$ cat src/rtl/shift_extractor.sv
// rtl/shift_extractor.sv - 3-stage pipelined 32-bit window extractor (right shift) from a 64-bit operand.
// Optional SHIFT_EXTRACTOR_STICKY_EN adds out_sticky (OR of bits shifted out below the window).
module shift_extractor #(
   parameter int DATA_W = 32,
   parameter int IDX_W  = 6
) (
   input  logic                  clk,
   input  logic                  rst,
   input  logic                  in_valid,
   output logic                  in_ready,
   input  logic [2*DATA_W-1:0]   in_b,
   input  logic [IDX_W-1:0]      shift_index,
   output logic                  out_valid,
   input  logic                  out_ready,
   output logic [DATA_W-1:0]     out_a
`ifdef SHIFT_EXTRACTOR_STICKY_EN
   ,
   output logic                  out_sticky
`endif
);

   localparam int IN_W = 2 * DATA_W;

   logic                advance;
   logic [IDX_W-1:0]    hi_amt;
   logic [IN_W-1:0]     s1_shifted;

   logic [IN_W-1:0]     s1_data_q,  s1_data_d;
   logic [3:0]          s1_lo_q,    s1_lo_d;
   logic                s1_valid_q, s1_valid_d;
   logic [DATA_W-1:0]   s2_data_q,  s2_data_d;
   logic                s2_valid_q, s2_valid_d;
   logic [DATA_W-1:0]   out_a_q,    out_a_d;
   logic                out_valid_q, out_valid_d;

   // One global stall: every stage moves together or not at all.
   assign advance  = !out_valid_q || out_ready;
   assign in_ready = advance;
   assign hi_amt   = {shift_index[IDX_W-1:4], 4'b0000};
   assign s1_shifted = s1_data_q >> s1_lo_q;

   always_comb begin
      s1_data_d   = in_b >> hi_amt;
      s1_lo_d     = shift_index[3:0];
      s1_valid_d  = in_valid;
      s2_data_d   = s1_shifted[DATA_W-1:0];
      s2_valid_d  = s1_valid_q;
      out_a_d     = s2_data_q;
      out_valid_d = s2_valid_q;
   end

   always_ff @(posedge clk or posedge rst) begin
      if (rst) begin
         s1_data_q   <= '0;
         s1_lo_q     <= '0;
         s1_valid_q  <= 1'b0;
         s2_data_q   <= '0;
         s2_valid_q  <= 1'b0;
         out_a_q     <= '0;
         out_valid_q <= 1'b0;
      end else if (advance) begin
         s1_data_q   <= s1_data_d;
         s1_lo_q     <= s1_lo_d;
         s1_valid_q  <= s1_valid_d;
         s2_data_q   <= s2_data_d;
         s2_valid_q  <= s2_valid_d;
         out_a_q     <= out_a_d;
         out_valid_q <= out_valid_d;
      end
   end

   assign out_valid = out_valid_q;
   assign out_a     = out_a_q;

`ifdef SHIFT_EXTRACTOR_STICKY_EN
   localparam logic [IN_W-1:0] ONE = IN_W'(1);

   logic s1_sticky_q, s1_sticky_d;
   logic s2_sticky_q, s2_sticky_d;
   logic out_sticky_q, out_sticky_d;

   // Each stage ORs in the bits its own shift discards below bit 0.
   always_comb begin
      s1_sticky_d  = |(in_b & ((ONE << hi_amt) - ONE));
      s2_sticky_d  = s1_sticky_q | (|(s1_data_q & ((ONE << s1_lo_q) - ONE)));
      out_sticky_d = s2_sticky_q;
   end

   always_ff @(posedge clk or posedge rst) begin
      if (rst) begin
         s1_sticky_q  <= 1'b0;
         s2_sticky_q  <= 1'b0;
         out_sticky_q <= 1'b0;
      end else if (advance) begin
         s1_sticky_q  <= s1_sticky_d;
         s2_sticky_q  <= s2_sticky_d;
         out_sticky_q <= out_sticky_d;
      end
   end

   assign out_sticky = out_sticky_q;
`endif

endmodule

$ cat config.mk
export PLATFORM = ihp-sg13g2
export DESIGN_NAME = shift_extractor
export DESIGN_NICKNAME = d
export VERILOG_FILES = /design/src/rtl/shift_extractor.sv
export SDC_FILE = /design/constraint.sdc
export NUM_CORES = 1
export LEC_CHECK = 0
export ABC_AREA = 1
export BUFFER_PORTS_ARGS = -buffer_cell sg13g2_buf_1
export CAP_MARGIN = 25
export CORE_MARGIN = 20
export CORE_UTILIZATION = 50
export DETAILED_ROUTE_END_ITERATION = 8
export PLACE_DENSITY = 0.74
export SLEW_MARGIN = 20
export SYNTH_ARGS = -nofsm -noshare
export SYNTH_HDL_FRONTEND = slang
export SYNTH_SLANG_ARGS = --single-unit
export TNS_END_PERCENT = 30
$ cat constraint.sdc
create_clock -name clk -period 2.8 [get_ports clk]
set_clock_uncertainty 0.15 [all_clocks]
set_input_delay 0.56 -clock clk [delete_from_list [all_inputs] [get_ports clk]]
set_output_delay 0.56 -clock clk [all_outputs]
set_load 0.01 [all_outputs]
# After elaboration in Yosys (flattened, before gate mapping)

Index checks and enable logic that the tools add are counted.

Word-level logic and storage cells: 11
Flip-flop bits (word level): 135
Input port bits: 74
Output and inout bits: 34

Reduce and logical (&&, ||, !) cells: 2
Shift-type cells: 2

Operator list:

| operator                                      | number |
|---|---|
| 64-bit by 4-bit >> shifter with 32-bit output | 1 |
| 64-bit by 6-bit >> shifter with 64-bit output | 1 |
| 1-bit logical NOT                             | 1 |
| 1-bit logical OR                              | 1 |

# Longest topological paths before layout

Gate-level depths: netlist of run 1.

Depth in word-level cells: 2
Depth in mapped cells: 11
Gate-level depth less buffers: 9

# Least setup slack after synthesis of run 1

Ideal clock, no wire load.

Path kind: in2out
Start: in out_ready
End: out in_ready
Path slack: 1.178 ns
Data required time: 2.090 ns
Stages on the path: 4
Path buffers: 2
Data arrival time: 0.912 ns
Cells stage by stage: nor2b_1 -> buf_4 -> inv_4 -> buf_1

Longest elaborated chain between the ends: 1

Ends and longest elaborated chain:

| item               | RTL line | text |
|---|---|---|
| start: declaration | 14       | `input logic out_ready,` |
| 1-bit logical OR   | 37       | `assign advance = !out_valid_q \|\| out_ready;` |
| end: declaration   | 10       | `output logic in_ready,` |

No other way between the ends.

# Worst setup path in the final report of run 1

Start: reg s1_lo_q[0]
End: reg s2_data_q[25] (netlist: out_a_d[25])

Longest elaborated chain between the ends: 1

Ends and longest elaborated chain:

| item                                          | RTL line | text |
|---|---|---|
| start: declaration                            | 29       | `logic [3:0] s1_lo_q, s1_lo_d;` |
| start signal: assignment                      | 63       | `s1_lo_q <= s1_lo_d;` |
| 64-bit by 4-bit >> shifter with 32-bit output | 40       | `assign s1_shifted = s1_data_q >> s1_lo_q;` |
| end signal: assignment                        | 65       | `s2_data_q <= s2_data_d;` |
| end: declaration                              | 31       | `logic [DATA_W-1:0] s2_data_q, s2_data_d;` |

No other way between the ends.
A chain may end at the register's enable or synchronous reset.

==> results of run 1 <==
-- power groups by stage --
stage	Clock [mW]	Sequential [mW]	Combinational [mW]
global placement	0	3.36	1.67
floorplan	0	3.33	1.37
finish	2.36	3.35	1.71
detailed placement	0	3.37	1.70
global route	2.48	3.40	1.91
CTS	2.38	3.36	1.71
-- final timing paths --
check | to | slack, ns | startpoint
max in group asynchronous | s1_data_q[40]$_DFFE_PP0P_ | 1.49 | rst
worst min register to register | out_valid$_DFFE_PP0P_ | 0.13 | out_valid_d$_DFFE_PP0P_
min in group asynchronous | out_a_d[27]$_DFFE_PP0P_ | 0.50 | rst
worst max register to register | out_a_d[25]$_DFFE_PP0P_ | 0.92 | s1_lo_q[0]$_DFFE_PP0P_
worst min-delay path | out_valid$_DFFE_PP0P_ | 0.13 | out_valid_d$_DFFE_PP0P_
worst max-delay path | out_a_d[25]$_DFFE_PP0P_ | 0.92 | s1_lo_q[0]$_DFFE_PP0P_
-- state kept, by name, indices dropped and copies added (netlist names) --
signal	count
out_a	32
out_valid_d	1
s1_data_q	47
s1_lo_q	4
out_valid	1
s1_valid_q	1
out_a_d	32
-- worst max-delay path: stages, from the launching register on --
cell	delay (ns)
dfrbpq_1	0.32
buf_1	0.26
buf_1	0.24
buf_1	0.24
nand2_2	0.09
nand3_1	0.08
nand3_1	0.12
nand2_1	0.07
nand2_1	0.07
nand2_2	0.05
nand2_2	0.04
nand2_2	0.03
-- layout make-up --
cell class,instances,area (um^2)
clock buffers,49,1500
clock inverters,10,54.4
fillers,1459,11200
inverters,36,261
multi-input cells,687,6470
flip-flops and latches,118,5780
repair buffers,220,1610
-- cells by family after synthesis --
group | count (synthesis) | synth area share
multiplexers | 52 | 0.0688
buffers and inverters | 105 | 0.107
AO/OA/AOI/OAI | 101 | 0.0712
flip-flops | 118 | 0.422
AND/OR/NAND/NOR | 534 | 0.331
-- per-stage QoR --
| step | instance area (um^2) | hold slack, ns |
|---|---|---|
| 2_1_floorplan | 13700 | 0.113 |
| 3_3_place_gp | 14100 | 0.119 |
| 3_5_place_dp | 14100 | 0.131 |
| 4_1_cts | 15700 | 0.127 |
| 5_1_grt | 15700 | 0.112 |
| 6_report | 15700 | 0.127 |
-- per-layer routing --
metal | part of all wire | GRT usage | up-vias
Metal3 | 0.48 | 0.160 | 202
Metal4 | 0.043 | 0.00340 | 6
Metal2 | 0.47 | 0.219 | 3097
Metal5 | 0.0018 | 0 | -
Metal1 | - | - | 3611
-- layout by cell type (no fill, tap or decap) --
cell | synthesis | final
inv_2 | 3 | 4
a221oi_1 | 1 | 1
a22oi_1 | 31 | 31
nand2_1 | 214 | 214
nor2b_1 | 1 | 1
nor2_2 | 2 | 2
nand2b_1 | 7 | 7
inv_1 | 28 | 37
buf_2 | 23 | 5
buf_8 | 15 | 33
nor2_1 | 11 | 11
inv_8 | 1 | 1
inv_4 | 3 | 3
dfrbpq_1 | 118 | 118
buf_1 | 7 | 215
inv_16 | 1 | 1
mux2_1 | 52 | 52
nand2_2 | 58 | 58
a21oi_1 | 5 | 5
buf_16 | 8 | 16
o21ai_1 | 64 | 64
nand3_1 | 241 | 241
==> impl_metrics.toml, run 1 <==
[die]
die_height_um = 206
num_io_pins = 108
rows = 43
start_util = 0.511
design.core.area_um2 = 26800
dieArea_um2 = 42300
die_w_um = 206
taps = 0

[synthesis]
ys_seq_elements = 118
yosys-top-cells-area = "dfrbpq_1, nand3_1, nand2_1"
synthFlopType = "dfrbpq_1"
postSynthCellCount = 910
synth_top_cell_area_share = 0.422
yosysSeqAreaShare = 0.422
synth.distinct_cells = 23
yosysMostFrequentCell = "nand3_1"
syn_nets = 984
avgSynthCellArea_um2 = 15.1
syn_area_um2 = 13700
yosys_warnings = 1
synth_common_cells = "nand3_1, nand2_1, dfrbpq_1, o21ai_1, nand2_2"
synth_top_cell_by_area = "dfrbpq_1"

[timing]
tightestPinTransition_ns = 0.442
relSlewSlack = 0.824
rsz0062_at_grt = "no"
final-hold-violation-count = 0
drv_slew = 0
tns_ns = 0
fmax_mhz = 532
finalSetupViolCount = 0
period_share = 0.671
drv_fanout = 1
setup_slack_ns = 0.921
finalCriticalPeriod_ns = 1.88

[placement]
place.detailed.hpwl_mm = 23.8
dp_cells = 1061
gp_congestion = 0.608
dp_slack_ns = 0.707
port_buffers = 107

[power]
switchingPower_mw = 1.94
power_density_nw_per_um2 = 474
intPower_mw = 5.49
p_seq_frac = 0.451
p_total_mw = 7.43
leakage_nw = 797
switching_share = 0.261
combPwrFrac = 0.231
power_frac_clock = 0.318
max-vdd-ir-drop_mv = 15.3

[setup_path]
critPathCaptureType = "flop"
arrival_ns = 1.97
required_ns = 2.89
reg2regPathDepth = 11
setup.worst_path.start_class = "flop"
crit_type = "flop to flop"
crit_fanout = 8

[clock_tree]
cts_made_buffers = 49
postCtsSetupRepairBufs = 0
ctsHoldBuffers = 0
clock-sinks = 118
htreeDepth = 5
clock-root-buffer = "buf_8"
cts.reportedPaths.clkPinSlew_ns = 0.02
cts_tree = "done"
clock_latency_ns = 0.36
cts_buffer_depth = 3
cts_resized = 0

[route]
dr_wl_metal4_mm = 1.28
detail-route-antenna-nets = 0
drtIter0Drc = 501
avgViaCountPerCell = 6.18
routed-wl-metal3_mm = 14.2
num_vias = 6916
wl_per_cell_um = 26.3
wl_metal2_mm = 13.9
post-route-drc-count = 0
routed_wl_mm = 29.4
drt_pre_antenna_iters = 5

[final_layout]
antenna_cells = 0
fin_nets = 1186
layoutNonFillerInstCount = 1120
layout-drive-gt1-share = 0.110
area_growth_pct = 14.3
final_core_util = 0.584

[grt]
overflow = 0
antenna_found_initial = 0
grt_max_degree = 17
grt_pass1_wl_mm = 45.6
grt_usage = 0.0939
grt_pass1_vias = 7176

[flow_run]
max_cap_viol_count = 0

[status]
failed_checks = "fanout limit"
status = "finished with violations"

[min_path]
min_delay_path_depth = 1
min_path_type = "flop to flop"
(Power assumes the default switching activity.)
==> inputs of run 2 (changes only) <==
PLACE_DENSITY = 0.71   (was 0.74)
clock period = 1.9 ns   (was 2.8 ns; I/O delays follow)
==> impl_metrics.toml, run 2 (synthesis results as in run 1) <==
[clock_tree]
clock_latency_ns = 0.38
cts_made_buffers = 49
postCtsSetupRepairBufs = 0
htreeDepth = 5
clock-root-buffer = "buf_8"
cts.reportedPaths.clkPinSlew_ns = 0.03
clock-sinks = 118
cts_resized = 0
cts_buffer_depth = 3
cts_tree = "done"
ctsHoldBuffers = 0

[setup_path]
setup.worst_path.start_class = "flop"
critical_path.most_common_cell = "nand3_1"
critPathCaptureType = "flop"
crit_fanout = 8
max_stage_delay_ns = 0.39
crit_buf_inv = 2
crit_chain = "buf_2 -> buf_1 -> nand2_1 -> nand3_1 -> nand3_1 -> nand3_1 -> nand3_1 -> nand2_1"
slowest_stage = "dfrbpq_1"
cp_top_family = "simple AND/OR/NAND/NOR gates"
crit_type = "flop to flop"
required_ns = 2.00
arrival_ns = 1.64

[timing]
final-hold-violation-count = 0
fmax_mhz = 647
period_share = 0.813
rsz0062_at_grt = "no"
finalSetupViolCount = 0
drv_fanout = 1
finalCriticalPeriod_ns = 1.55
setup_slack_ns = 0.354
tightestPinTransition_ns = 0.334
tns_ns = 0
drv_slew = 0
relSlewSlack = 0.867

[final_layout]
largest_reg_flops = 47
top_register = "s1_data_q"
fin_nets = 1205
fillCellCount = 1472
final_common_cell = "nand3_1"
final_cell_mix = "nand3_1, buf_1, nand2_1"
area_growth_pct = 15.8
layout-drive-gt1-share = 0.119
antenna_cells = 0

[power]
power_density_nw_per_um2 = 690
leakage_nw = 783
max-vdd-ir-drop_mv = 14.3

[route]
topRoutingLayerUsed = "Metal5"
wl_per_cell_um = 25.5
wl_metal2_mm = 14.1
routed-wl-metal3_mm = 13.7
post-route-drc-count = 0
drt_pre_antenna_iters = 5
routed_wl_mm = 29.1
drtIter0Drc = 384
avgViaCountPerCell = 6.07
num_vias = 6916
dr_wl_metal4_mm = 1.14
detail-route-antenna-nets = 0

[status]
status = "finished with violations"
failed_checks = "fanout limit"

[grt]
grt_pass1_wl_mm = 45.4
antenna_found_initial = 0
grt_max_degree = 17
overflow = 0
grt_pass1_vias = 7173
grt_usage = 0.0938

[placement]
gp_congestion = 0.600
port_buffers = 107
place.detailed.hpwl_mm = 23.9
dp_slack_ns = 0.307

[die]
dieArea_um2 = 42300
num_io_pins = 108
taps = 0
die_height_um = 206
design.core.area_um2 = 26800
start_util = 0.511
die_w_um = 206
rows = 43

[min_path]
min_path_type = "primary input to flop"

[flow_run]
max_cap_viol_count = 0
-- run 2: changes by cell type in the layout (fill, tap and decap cells not counted), sizes merged --
| cell | before | now |
|---|---|---|
| buf | 269 | 288 |
-- run 2: through the flow --
| stage | total power, mW | cell area [um^2] | utilization | instances | hold slack, ns |
|---|---|---|---|---|---|
| global route | 11.5 | 15900 | 0.592 | 1139 | 0.0153 |
| finish | 11.0 | 15900 | 0.592 | 1139 | 0.0393 |
| CTS | 11.0 | 15900 | 0.592 | 1139 | 0.0172 |
| detailed placement | 7.51 | 14300 | 0.534 | 1080 | 0.130 |
| floorplan | 6.92 | 13700 | - | 910 | 0.113 |
| global placement | 7.46 | 14300 | 0.534 | 1080 | 0.126 |
-- run 2: report_power, final --
part	switching (mW)	internal, mW
Sequential	0.372	4.56
Combinational	1.48	1.05
Clock	0.974	2.51
-- run 2: area by class of cell --
| cell class | instances | area, um^2 | area share |
|---|---|---|---|
| clock inverters | 10 | 54.4 | 0.00343 |
| multi-input cells | 687 | 6470 | 0.407 |
| clock buffers | 49 | 1500 | 0.0947 |
| inverters | 36 | 261 | 0.0164 |
| repair buffers | 239 | 1820 | 0.114 |
| flip-flops and latches | 118 | 5780 | 0.364 |
-- run 2: worst min-delay path: cells and delay by family --
| kind | cells | cell delay [ns] |
|---|---|---|
| and+or+nand+nor | 2 | 0.08 |
| buffers and inverters | 1 | 0.06 |
-- run 2: final timing paths --
kind / slack (ns) / end / from / cells past startpoint
setup / recovery: 0.35 / out_a_d[3]$_DFFE_PP0P_ / s1_lo_q[0]$_DFFE_PP0P_ / 8
hold / removal: 0.04 / s1_data_q[27]$_DFFE_PP0P_ / in_b[59] / 3
setup reg to reg: 0.35 / out_a_d[3]$_DFFE_PP0P_ / s1_lo_q[0]$_DFFE_PP0P_ / 8
hold reg to reg: 0.14 / out_valid_d$_DFFE_PP0P_ / out_valid_d$_DFFE_PP0P_ / 2
max in group asynchronous: 0.97 / out_a[11]$_DFFE_PP0P_ / rst / 4
min in group asynchronous: 0.23 / s1_data_q[39]$_DFFE_PP0P_ / rst / 3
-- run 2: layer usage --
layer   track usage  up-vias
Metal3        0.159      193
Metal1            -     3663
Metal5            0        -
Metal2        0.220     3050
Metal4      0.00298       10
==> inputs of run 3 (changes only) <==
PLACE_DENSITY = 0.74   (was 0.71)
clock period = 1.35 ns   (was 1.9 ns; I/O delays follow)
==> impl_metrics.toml, run 3 (synthesis results as in run 1) <==
[setup_path]
crit_path_start = "shift_index[4]"
slowest_stage = "dlygate4sd3_1"
crit_fanout = 8
reg2reg_from = "out_valid$_DFFE_PP0P_"
crit_chain = "buf_1 -> buf_2 -> inv_2 -> buf_1 -> nand2b_1 -> o21ai_1 -> dlygate4sd3_1 -> o21ai_1"
setup.worst_path.start_class = "primary input"
ff2ff_setup_slack_ns = 0.05
path_depth = 8
crit_end = "s1_data_q[7]$_DFFE_PP0P_"
crit_type = "primary input to flop"
reg2reg_to = "out_a_d[0]$_DFFE_PP0P_"
arrival_ns = 1.44
cp_top_family = "buffers and inverters"
max_stage_delay_ns = 0.41
crit_buf_inv = 5
reg2regPathDepth = 9
required_ns = 1.44
critPathCaptureType = "flop"

[final_layout]
layout-drive-gt1-share = 0.159
fillCellCount = 1363
largest_reg_flops = 47
final_cell_mix = "nand3_1, nand2_1, buf_1"
area_growth_pct = 24.8
layoutNonFillerInstCount = 1201
antenna_cells = 0
fin_nets = 1267
top_register = "s1_data_q"
final_core_util = 0.638
final_common_cell = "nand3_1"

[power]
leakage_nw = 743
power_density_nw_per_um2 = 926
max-vdd-ir-drop_mv = 21.0

[route]
drt_pre_antenna_iters = 4
num_vias = 7403
post-route-drc-count = 0
avgViaCountPerCell = 6.16
routed_wl_mm = 31.3
drtIter0Drc = 522
detail-route-antenna-nets = 0
wl_per_cell_um = 26.1

[timing]
final-hold-violation-count = 0
finalSetupViolCount = 0
drv_slew = 0
relSlewSlack = 0.917
tightestPinTransition_ns = 0.209
fmax_mhz = 742
rsz0062_at_grt = "yes"
drv_fanout = 1
period_share = 0.998
finalCriticalPeriod_ns = 1.35

[grt]
grt_pass1_wl_mm = 48.4
antenna_found_initial = 0
grt_max_degree = 17
overflow = 0
grt_pass1_vias = 7426
grt_usage = 0.0999

[status]
status = "finished with violations"
failed_checks = "fanout limit"

[die]
start_util = 0.511
rows = 43
taps = 0
die_w_um = 206
design.core.area_um2 = 26800
die_height_um = 206
dieArea_um2 = 42300
num_io_pins = 108

[clock_tree]
cts_made_buffers = 49
clock_latency_ns = 0.37
clock-root-buffer = "buf_8"
cts_buffer_depth = 3
cts_tree = "done"
htreeDepth = 5
cts.reportedPaths.clkPinSlew_ns = 0.02
clock-sinks = 118

[placement]
dp_cells = 1099
gp_congestion = 0.600
place.detailed.hpwl_mm = 24.7
port_buffers = 107

[flow_run]
max_cap_viol_count = 0

[min_path]
min_path_type = "primary input to flop"
min_delay_path_depth = 3
run 3: per-layer routing:
layer / vias up / GRT usage / wire [um]
Metal1: 3783 / - / -
Metal4: 3 / 0.00106 / 1380
Metal5: - / 0 / 35
Metal2: 3388 / 0.250 / 15700
Metal3: 229 / 0.159 / 14200
run 3: power breakdown:
part / switching, mW / total (mW) / internal (mW)
registers: 0.536 / 6.97 / 6.43
clock network: 1.36 / 4.89 / 3.53
logic: 2.22 / 3.99 / 1.78
run 3: stage by stage:
step / hold WS (ns) / worst slack, ns / power, mW / setup TNS, ns / cell area (um^2)
after floorplan: 0.113 / 0.211 / 9.73 / 0 / 13700
after global placement: 0.129 / 0.0712 / 10.7 / 0 / 14800
after detailed placement: 0.125 / -0.0689 / 10.8 / -0.329 / 14800
after CTS: 0.00317 / 0.00501 / 15.8 / 0 / 17000
after global routing: 0.0248 / -0.0356 / 16.6 / -0.0435 / 17100
final: 0.0208 / 0.00260 / 15.8 / 0 / 17100
run 3: area by class of cell:
type | count | area (um^2) | area share
Clock buffer | 49 | 1500 | 0.0879
Timing Repair Buffer | 301 | 3020 | 0.176
Multi-Input combinational cell | 687 | 6480 | 0.379
Inverter | 36 | 272 | 0.0159
Sequential cell | 118 | 5790 | 0.338
Clock inverter | 10 | 54.4 | 0.00318
run 3: worst min path at each step:
stage                       startpoint                   endpoint
2_1_floorplan  out_valid_d$_DFFE_PP0P_      out_valid$_DFFE_PP0P_
5_1_grt                       in_b[61]  s1_data_q[29]$_DFFE_PP0P_
6_report                      in_b[55]  s1_data_q[23]$_DFFE_PP0P_
3_5_place_dp   out_valid_d$_DFFE_PP0P_      out_valid$_DFFE_PP0P_
3_3_place_gp   out_valid_d$_DFFE_PP0P_    out_valid_d$_DFFE_PP0P_
4_1_cts                       in_b[61]  s1_data_q[29]$_DFFE_PP0P_
run 3: timing repair:
action                                  4_1_cts  5_1_grt
hold buffers                                 40        0
endpoints found under the hold margin        34        0
pin swaps                                     0        4
resized for setup                             3       22
setup buffers                                 2        1
endpoints found under the setup margin        1       46
run 3: worst reg2reg max path: cells and delay by family, from the launching register on:
family                 cells  stage delay (ns)
buffers and inverters      6             0.61
and+or+nand+nor            3             0.25
DFF                        1             0.18
